[src/rtl/multicycle_controller.sv]
// Multi-cycle sequencer for the windowed-register core: drives the shared memory
// port over req/ack, sequences PC/IR/ALU/regfile/window updates, parks on memory timeout.
module multicycle_controller #(
   parameter int unsigned TIMEOUT = 15,
   parameter int unsigned WIN_W   = 2
) (
   input  logic             clk,
   input  logic             rst,
   input  logic [3:0]       opcode,
   input  logic [7:0]       func,
   input  logic             alu_zero,
   input  logic             mem_ack,
   output logic             mem_req,
   output logic             mem_write,
   output logic             iord,
   output logic             ir_write,
   output logic             pc_write,
   output logic [1:0]       pc_src,
   output logic             immdSel,
   output logic             memOrALU,
   output logic             reg_write,
   output logic [6:0]       ALUop,
   output logic [WIN_W-1:0] window,
   output logic             illegal_op,
   output logic             fault
);

   // state    | meaning
   // S_IDLE   | first cycle out of reset
   // S_FETCH  | instruction read on the memory port, waits for ack
   // S_DECODE | opcode dispatch, flags undefined opcodes
   // S_EXEC   | ALU operation / window update / compare
   // S_WB     | ALU result written to register file
   // S_MEM    | data load or store on the memory port
   // S_LWB    | load data written to register file
   // S_JUMP   | PC takes jump target
   // S_BRANCH | PC takes branch target when alu_zero
   // S_FAULT  | memory timeout, absorbing until reset
   typedef enum logic [3:0] {
      S_IDLE, S_FETCH, S_DECODE, S_EXEC, S_WB,
      S_MEM, S_LWB, S_JUMP, S_BRANCH, S_FAULT
   } state_t;

   localparam logic [7:0] TO_CNT = TIMEOUT[7:0];

   state_t           state_q, state_d;
   logic [7:0]       wait_q, wait_d;
   logic [WIN_W-1:0] window_q, window_d;
   logic [6:0]       exec_alu;
   logic             exec_imm;

   always_ff @(posedge clk or negedge rst) begin
      if (!rst) begin
         state_q  <= S_IDLE;
         wait_q   <= 8'd0;
         window_q <= '0;
      end else begin
         state_q  <= state_d;
         wait_q   <= wait_d;
         window_q <= window_d;
      end
   end

   always_comb begin
      exec_alu = 7'b0000000;
      exec_imm = 1'b0;
      case (opcode)
         4'b1000: exec_alu = func[6:0];
         4'b1100: begin exec_alu = 7'b0000010; exec_imm = 1'b1; end
         4'b1101: begin exec_alu = 7'b0000100; exec_imm = 1'b1; end
         4'b1110: begin exec_alu = 7'b0001000; exec_imm = 1'b1; end
         4'b1111: begin exec_alu = 7'b0010000; exec_imm = 1'b1; end
         default: ;
      endcase
   end

   always_comb begin
      state_d    = state_q;
      wait_d     = wait_q;
      window_d   = window_q;
      mem_req    = 1'b0;
      mem_write  = 1'b0;
      iord       = 1'b0;
      ir_write   = 1'b0;
      pc_write   = 1'b0;
      pc_src     = 2'd0;
      immdSel    = 1'b0;
      memOrALU   = 1'b1;
      reg_write  = 1'b0;
      ALUop      = 7'b0000000;
      illegal_op = 1'b0;
      fault      = 1'b0;
      case (state_q)
         S_IDLE: state_d = S_FETCH;
         S_FETCH: begin
            mem_req = 1'b1;
            if (mem_ack) begin
               ir_write = 1'b1;
               pc_write = 1'b1;
               state_d  = S_DECODE;
            end else if (wait_q == TO_CNT) begin
               state_d = S_FAULT;
            end else begin
               wait_d = wait_q + 8'd1;
            end
         end
         S_DECODE: begin
            case (opcode)
               4'b0000, 4'b0001: state_d = S_MEM;
               4'b0010:          state_d = S_JUMP;
               4'b0100:          state_d = S_BRANCH;
               4'b1000, 4'b1100, 4'b1101, 4'b1110, 4'b1111: state_d = S_EXEC;
               default: begin
                  illegal_op = 1'b1;
                  state_d    = S_FETCH;
               end
            endcase
         end
         S_EXEC: begin
            ALUop   = exec_alu;
            immdSel = exec_imm;
            if (opcode == 4'b1000 && func[7]) begin
               window_d = func[WIN_W-1:0];
               state_d  = S_FETCH;
            end else if (opcode == 4'b1000 && func[7:6] == 2'b01) begin
               state_d = S_FETCH;
            end else begin
               state_d = S_WB;
            end
         end
         S_WB: begin
            ALUop     = exec_alu;
            immdSel   = exec_imm;
            reg_write = 1'b1;
            state_d   = S_FETCH;
         end
         S_MEM: begin
            mem_req   = 1'b1;
            iord      = 1'b1;
            mem_write = (opcode == 4'b0001);
            if (mem_ack) begin
               state_d = (opcode == 4'b0001) ? S_FETCH : S_LWB;
            end else if (wait_q == TO_CNT) begin
               state_d = S_FAULT;
            end else begin
               wait_d = wait_q + 8'd1;
            end
         end
         S_LWB: begin
            reg_write = 1'b1;
            memOrALU  = 1'b0;
            state_d   = S_FETCH;
         end
         S_JUMP: begin
            pc_write = 1'b1;
            pc_src   = 2'd1;
            state_d  = S_FETCH;
         end
         S_BRANCH: begin
            ALUop    = 7'b1000111;
            pc_src   = 2'd2;
            pc_write = alu_zero;
            state_d  = S_FETCH;
         end
         S_FAULT: fault = 1'b1;
         default: state_d = S_IDLE;
      endcase
      // watchdog restarts on every entry into a memory-waiting state
      if (state_d != state_q && (state_d == S_FETCH || state_d == S_MEM))
         wait_d = 8'd0;
   end

   assign window = window_q;

endmodule

[config.mk]
export PLATFORM = asap7
export DESIGN_NAME = multicycle_controller
export DESIGN_NICKNAME = d
export VERILOG_FILES = /design/src/rtl/multicycle_controller.sv
export SDC_FILE = /design/constraint.sdc
export NUM_CORES = 1
export LEC_CHECK = 0
export ABC_AREA = 0
export BUFFER_PORTS_ARGS = -buffer_cell BUFx4_ASAP7_75t_R
export CORE_MARGIN = 1
export CORE_UTILIZATION = 35
export CORNER = TC
export CTS_CLUSTER_SIZE = 10
export DETAILED_ROUTE_END_ITERATION = 7
export GPL_ROUTABILITY_DRIVEN = 1
export PLACE_DENSITY = 0.65
export REMOVE_ABC_BUFFERS = 1
export SLEW_MARGIN = 20
export SYNTH_ARGS = -nofsm -noshare
export SYNTH_HDL_FRONTEND = slang
export SYNTH_SLANG_ARGS = --single-unit
[constraint.sdc]
# times in ps, capacitances in fF
create_clock -name clk -period 300 [get_ports clk]
set_input_delay 15 -clock clk [delete_from_list [all_inputs] [get_ports clk]]
set_output_delay 15 -clock clk [all_outputs]
set_load 5 [all_outputs]
-- After elaboration in Yosys (flattened, before gate mapping)
Cells that the tools add are included.
- add/subtract/negate cells: 1
- eq/ne operators: 24
- mux-type cells: 28
- reductions and logical operators: 17
- operator list (operator ; number):
    $pmux W7 S5 ; 1
    $mux W8 ; 4
    $eq A4 B4 Y1 const B ; 7
    $eq A4 B3 Y1 const B ; 6
    $pmux W4 S6 ; 1
    $pmux W4 S4 ; 1
    $pmux W7 S2 ; 1
    $eq A4 B1 Y1 const B ; 3
    $eq A4 B2 Y1 const B ; 3
    $mux W1 ; 12
    $mux W4 ; 3
    $reduce_or A5 Y1 ; 2
    $mux W3 ; 3
    $reduce_or A9 Y1 ; 1
    $add A8 B1 Y8 const B ; 1
    $eq A8 B4 Y1 const B ; 1
    $logic_not A4 Y1 ; 2
    $reduce_or A2 Y1 ; 4
    $ne A2 B1 Y1 const B ; 2
    $ne A4 B4 Y1 ; 1
    $pmux W2 S2 ; 1
    $reduce_or A4 Y1 ; 1
    $logic_and A1 B1 Y1 ; 3
    $pmux W1 S3 ; 1
    5 further kinds ; 5
- flip-flop bits (word level): 14
- input bits: 16
- output and inout port bits: 21
- word-level logic and storage cells: 73

-- Longest topological paths before layout
Gate-level depths: netlist of the first run.
- word-level depth: 10
- depth in mapped cells: 8
- gate-level depth less buffers: 6

-- Worst setup path after synthesis of the first run
No wires, ideal clock.
- path type: register -> register
- start point: reg state_q[0]
- end point: reg wait_q[1]
- setup time: 21.5 ps
- arrival: 285.7 ps
- setup slack: -7.1 ps
- cell stages (with the launch flop): 8
- buffers on the path: 1
- cell sequence: DFFASRHQNx1 -> INVx2 -> AND4x1 -> BUFx3 -> AO32x1 -> OA221x2 -> AND3x1 -> AO221x1
- cells in the longest elaborated chain, start to end: 8
- elaborated cells on any way between the ends: 26
- those cells by class: 14 x eq/ne; 5 x mux; 7 x reduce/logical
- ends and longest elaborated chain (element ; line ; source):
    start, declared ; 46 ; state_t state_q, state_d;
    start signal, assigned ; 58 ; state_q <= state_d;
    $eq A4 B4 Y1, or another cell as far along ; 93 ; case (state_q)
    $reduce_or A5 Y1 (no source line), or another cell as far along ; - ;
    $pmux W4 S6 ; 93 ;
    $eq A4 B1 Y1 or $eq A4 B3 Y1 (tied branches) ; 169 ; if (state_d != state_q && (state_d == S_FETCH || state_d == S_MEM))
    $logic_or A1 B1 Y1 ; 169 ;
    $logic_and A1 B1 Y1 ; 169 ;
    $ne A2 B1 Y1 (no source line) or $reduce_bool A2 Y1 (tied branches) ; - ;
    $reduce_and A3 Y1 (no source line) ; - ;
    end signal, assigned ; 59 ; wait_q <= wait_d;
    end, declared ; 47 ; logic [7:0] wait_q, wait_d;
Parallel ways exist; a longest one is shown, timed or not.
A chain may end at the register's enable or synchronous reset.

-- Worst setup path after layout of the first run
- start point: reg state_q[2]
- end point: out ALUop[2]
- cells in the longest elaborated chain, start to end: 3
- elaborated cells on any way between the ends: 5
- those cells by class: 3 x eq/ne; 1 x mux; 1 x reduce/logical
- ends and longest elaborated chain (element ; line ; source):
    $eq A4 B2 Y1 or $eq A4 B3 Y1 (tied branches) ; 93 ;
    $reduce_or A2 Y1 (no source line) ; - ;
    $pmux W7 S2 * ; 93 ;
    end, declared ; 22 ; output logic [6:0] ALUop,
Mark *: on every way between the ends. The rest lies on a longest branch, timed or not.

==> results.py, run 1 <==
metrics = {
    "placement": {
        "dp_slack_ps": 2.47,
        "place_congestion": 0.506,
        "place_hpwl_um": 322,
        "io_buffers": 36,
    },
    "synth": {
        "ys_seq_elements": 14,
        "yosys_warnings": 1,
        "ys_types": 31,
        "synth.avg_cell_area_um2": 0.119,
        "ys_seq_area_frac": 0.296,
        "synthCells": 151,
        "mappedNetlistArea_um2": 17.9,
    },
    "flow_run": {
        "cap_violations": 0,
    },
    "pwr": {
        "irDropWorstVdd_uv": 2760,
        "power_density_nw_per_um2": 15100,
        "p_total_mw": 0.393,
        "p_leak_nw": 24.4,
    },
    "cells_and_area": {
        "multiInputGateArea_um2": 10.9,
        "seq_area_um2": 5.31,
        "area_delta_synth_final_pct": 45.0,
        "antenna_cells": 0,
        "drive_above_1_share": 0.437,
        "fin_nets": 240,
        "mostFrequentLayoutCell": "BUFx4",
        "layout_common_cells": "BUFx4 (30), BUFx3 (23), INVx1 (19)",
        "nFillCells": 292,
    },
    "setup_path": {
        "path_depth": 7,
        "cp_top_family": "simple AND/OR/NAND/NOR gates",
        "cp-start-kind": "flip-flop",
        "reg2reg_depth": 7,
        "cp_cell_sequence": "BUFx3 > AND3x1 > OA21x2 > AND4x1 > AO32x1 > OR2x2 > BUFx6f",
        "rr_startpoint": "state_q[1]",
        "crit_path_max_fanout": 5,
        "slowest_delay_ps": 76,
        "r2r_slack_ps": -3,
        "critPathCaptureType": "output pin",
        "timing.critical_path.buf_inv": 2,
        "r2r-end": "wait_q[3]",
        "startpoint": "state_q[2]",
        "cpMaxStageDelayCell": "DFFASRHQNx1",
        "cp.arrival_ps": 299,
        "cp.required_ps": 285,
        "critPathKind": "reg2out",
    },
    "timing": {
        "max-slew-margin-rel": 0.772,
        "hold_violations": 0,
        "skew_ps": 2.68,
        "setup_violations": 11,
        "max_slew.worst_pin.slew_ps": 73.1,
        "grt_setup_unrepaired": "true",
        "layout_setup_ws_ps": -13.8,
        "clock.fmax_ghz": 3.19,
        "slew_viol_final": 0,
        "period_needed_ps": 314,
        "min_period_over_period": 1.05,
    },
    "die": {
        "die_area_um2": 83.9,
        "fp.dieW_um": 9.16,
        "ios": 37,
        "rows": 26,
        "core_region_area_um2": 50.0,
        "start_util": 0.359,
        "die_h_um": 9.16,
    },
    "detailed_routing": {
        "drc": 0,
        "first_iter_violations": 28,
        "wl_per_cell_um": 1.53,
        "firstDrtPassIters": 4,
        "wl_um": 420,
        "antenna_left": 0,
        "dr_total_vias": 1647,
        "viasPerCell": 6.01,
    },
    "min_path": {
        "hold_end": "window[0]",
        "min_path_type": "in2reg",
        "holdCritStartpoint": "func[0]",
        "hold-path-cell-count": 2,
    },
    "clocking": {
        "cts-root-buf": "BUFx2",
        "clock_sinks": 14,
        "clk_pin_slew_ps": 24,
        "cts_made_buffers": 3,
        "htreeDepth": 1,
        "clock_latency_ps": 42,
        "cts_tree": "built",
        "clockBufferDepth": 2,
    },
    "grt": {
        "grt_util_all_layers": 0.0627,
        "grt_pass1_wl_um": 698,
        "grt_max_degree": 15,
        "grt_pass1_vias": 1488,
        "overflow": 0,
    },
    "status": {
        "violations": "negative setup slack",
        "status": "finished with violations",
    },
}
## cells by family (layout without fill, tap and decap cells)
family	after synthesis	in the layout	share of synthesized area
other	1	14	0.00244
buffers and inverters	33	90	0.113
AOI/OAI and AO/OA	35	36	0.232
and+or+nand+nor	68	68	0.357
DFF	14	14	0.296
## timing repair
item	CTS	global route
pin swaps	11	7
cloned	1	0
resized for setup	16	1
setup buffers	5	3
endpoints found under the hold margin	14	1
endpoints found under the setup margin	9	14
hold buffers	2	1
## state kept, by name, summed over array words and instances, names as in the netlist
name     flops
wait_q       8
state_q      4
window       2
## report_power, final
group	total, mW	internal, mW	leakage (nW)	switching (mW)
Sequential	0.0817	0.0683	2.13	0.0134
Combinational	0.285	0.142	22.1	0.143
Clock	0.0271	0.0104	0.205	0.0167
Total	0.393	0.221	24.4	0.173
## how the worst max path moves through the flow
stage | to | slack, ps
finish | ALUop[2] | -14
global route | ALUop[0] | -22
CTS | ALUop[2] | -16
global placement | wait_q[1] | 6
floorplan | wait_q[1] | -48
detailed placement | wait_q[1] | 2
## layer usage
layer / wire, um / track usage / vias to the layer above
M5: 10 / 0.0170 / 0
M3: 187 / 0.113 / 81
M7: 0 / 0 / -
M2: 190 / 0.157 / 882
M1: - / - / 671
M6: 0 / 0 / 0
M4: 32 / 0.0182 / 13
## final cells by class
cell class / instances / share of cell area
inverter: 23 / 0.0415
tie: 14 / 0.0235
multi-input combinational: 104 / 0.417
timing repair buffer: 64 / 0.247
clock buffer: 3 / 0.00840
tap: 52 / 0.0583
sequential: 14 / 0.204
## Yosys cell counts
master       instances  area (um2)
AND2x2               7       0.612
AND3x1              13        1.14
AND4x1              12        1.22
AND5x1               2       0.233
AO21x1               9       0.787
AO221x1              4       0.583
AO31x2               1       0.233
AO32x1               6       0.700
AOI21x1              3       0.350
AOI22x1              1       0.146
BUFx2                4       0.292
BUFx3                3       0.262
BUFx4f               1       0.117
BUFx6f               2       0.292
DFFASRHQNx1         14        5.31
INVx1               20       0.875
INVx2                2       0.117
INVx3                1      0.0729
NAND2x1             11       0.962
NAND3x1              1       0.160
NOR2x1               5       0.437
NOR2x2               1       0.146
NOR3x1               1       0.160
OA211x2              5       0.583
OA21x2               3       0.306
OA221x2              1       0.233
OAI21x1              2       0.233
OR2x2                6       0.525
OR3x1                7       0.612
OR4x1                2       0.204
TIEHIx1              1      0.0437
## through the flow
stage          area, um2  utilization  TNS [ps]  instances  hold WS (ps)
3_3_place_gp        24.2        0.484         0        259          21.8
3_5_place_dp        24.2        0.484         0        259          21.9
2_1_floorplan       17.6            -      -337        154         -6.16
4_1_cts             25.7        0.513     -71.6        270          1.33
6_report            26.0        0.520     -64.3        274          2.79
5_1_grt             26.0        0.520      -170        274         0.285
No activity file was read; power rests on OpenSTA's default activity.
==> run 2, diff against run 1 <==
--- a/config.mk
+++ b/config.mk
@@ -15,7 +15,7 @@
 export GPL_ROUTABILITY_DRIVEN = 1
 export PLACE_DENSITY = 0.65
 export REMOVE_ABC_BUFFERS = 1
-export SLEW_MARGIN = 20
+export SETUP_SLACK_MARGIN = 5.0
 export SYNTH_ARGS = -nofsm -noshare
 export SYNTH_HDL_FRONTEND = slang
 export SYNTH_SLANG_ARGS = --single-unit
==> run 2 against run 1 <==
Against the previous run:
- critical endpoint unchanged
- the flow still finishes with violations (negative setup slack)
- clock-buffer cell count stayed put
- power increased by 0.17%
- cell count rose by 0.36%
- first-iteration DRC count stayed put
- largest power group unchanged
- wire length up 0.24%
- core utilization is 0.17 points higher
- sequential power about the same
- die area did not move
- via count rose by 0.43%
==> results.py, run 2 (same netlist as run 1, synthesis figures left out) <==
metrics = {
    "placement": {
        "dp_cells": 259,
        "place_congestion": 0.506,
        "io_buffers": 36,
        "place_hpwl_um": 322,
    },
    "setup_path": {
        "critPathKind": "reg2out",
        "crit_path_max_fanout": 5,
        "rr_startpoint": "state_q[1]",
        "startpoint": "state_q[2]",
        "reg2reg_depth": 7,
        "r2r-end": "wait_q[3]",
        "cp.arrival_ps": 299,
        "endpoint": "ALUop[2]",
        "cp-start-kind": "flip-flop",
        "cp.required_ps": 285,
        "r2r_slack_ps": -3,
        "critPathCaptureType": "output pin",
    },
    "detailed_routing": {
        "wl_um": 421,
        "drc": 0,
        "wl_per_cell_um": 1.53,
        "first_iter_violations": 28,
        "viasPerCell": 6.01,
        "firstDrtPassIters": 3,
        "dr_total_vias": 1654,
        "antenna_left": 0,
    },
    "timing": {
        "period_needed_ps": 314,
        "slew_viol_final": 0,
        "layout_setup_ws_ps": -14.2,
        "grt_setup_unrepaired": "true",
        "clock.fmax_ghz": 3.18,
        "max_slew.worst_pin.slew_ps": 71.3,
        "max-slew-margin-rel": 0.777,
        "skew_ps": 2.94,
        "hold_violations": 0,
        "setup_violations": 10,
        "setup_tns_ps": -65.3,
        "min_period_over_period": 1.05,
    },
    "cells_and_area": {
        "fin_nets": 241,
        "final_cell_count_no_fill": 275,
        "max_flop_register": "wait_q",
        "antenna_cells": 0,
        "largest_reg_flops": 8,
        "drive_above_1_share": 0.439,
        "area_delta_synth_final_pct": 45.5,
        "layout_common_cells": "BUFx4 (30), BUFx3 (24), INVx1 (19)",
        "mostFrequentLayoutCell": "BUFx4",
    },
    "min_path": {
        "min_path_type": "in2reg",
        "holdCritStartpoint": "func[0]",
    },
    "clocking": {
        "clock_sinks": 14,
        "clock_latency_ps": 42,
        "cts-root-buf": "BUFx2",
        "clk_pin_slew_ps": 24,
        "clockBufferDepth": 2,
        "htreeDepth": 1,
        "cts_tree": "built",
        "cts_made_buffers": 3,
    },
    "die": {
        "start_util": 0.359,
        "fp.dieW_um": 9.16,
        "die_h_um": 9.16,
        "ios": 37,
        "rows": 26,
        "die_area_um2": 83.9,
        "core_region_area_um2": 50.0,
    },
    "grt": {
        "grt_pass1_vias": 1488,
        "grt_pass1_wl_um": 695,
        "grt_util_all_layers": 0.0626,
        "overflow": 0,
        "grt_max_degree": 15,
    },
    "status": {
        "status": "finished with violations",
        "violations": "negative setup slack",
    },
    "flow_run": {
        "cap_violations": 0,
    },
    "pwr": {
        "p_leak_nw": 24.7,
        "irDropWorstVdd_uv": 2750,
        "power_density_nw_per_um2": 15100,
    },
}
==> run 2: cell types whose count changed in the layout (fill, tap and decap cells not counted) <==
cell / before / now
BUFx3: 23 / 24
==> run 2: report_power, final <==
part	leakage (nW)	internal [mW]	switching, mW
Clock	0.205	0.0104	0.0170
Sequential	2.13	0.0683	0.0134
Combinational	22.3	0.142	0.143
Total	24.7	0.221	0.173
==> run 2: how the worst min path moves through the flow <==
| stage | endpoint | slack [ps] | depth (start not counted) |
|---|---|---|---|
| after CTS | window[1] | 1 | 2 |
| after floorplan | state_q[0] | -6 | 0 |
| after global placement | wait_q[5] | 22 | 1 |
| after global routing | window[0] | 0.3 | 2 |
| after detailed placement | wait_q[6] | 22 | 1 |
| final | window[0] | 3 | 2 |
==> run 2: layout make-up <==
class                           instances  area, um2
Tap cell                               52       1.52
Multi-Input combinational cell        104       10.9
Fill cell                             291       23.9
Timing Repair Buffer                   65       6.52
Clock buffer                            3      0.219
Sequential cell                        14       5.31
Inverter                               23       1.08
Tie cell                               14      0.612
==> run 2: per-layer routing <==
layer	vias up	global-route usage	wire length (um)	part of all wire
M3	80	0.114	189	0.45
M6	0	0	0	0
M7	-	0	0	0
M1	673	-	-	-
M4	11	0.0182	31	0.074
M2	890	0.155	190	0.45
M5	0	0.0170	10	0.024
==> run 2: critical path: stages, from the launching register on <==
cell and delay (ps):
DFFASRHQNx1 76, BUFx3 27, AND3x1 24, OA21x2 25
AND4x1 38, AO32x1 27, OR2x2 20, BUFx6f 19
==> run 2: timing repair <==
action	in CTS	in global routing
gates cloned	1	0
setup buffers	6	3
hold buffers	2	1
endpoints found under the setup margin	10	14
hold endpoints to repair	14	1
pin swaps	13	6
resized for setup	16	1
==> run 2: metrics by stage <==
stage | instance area, um2 | util | setup slack, ps | hold slack [ps] | power, mW
after global routing | 26.1 | 0.522 | -22.3 | 0.285 | 0.408
after floorplan | 17.6 | - | -47.5 | -6.16 | 0.254
after detailed placement | 24.2 | 0.484 | 2.47 | 21.9 | 0.333
final | 26.1 | 0.522 | -14.2 | 2.79 | 0.394
after global placement | 24.2 | 0.484 | 6.08 | 21.8 | 0.333
after CTS | 25.7 | 0.515 | -15.5 | 1.33 | 0.387
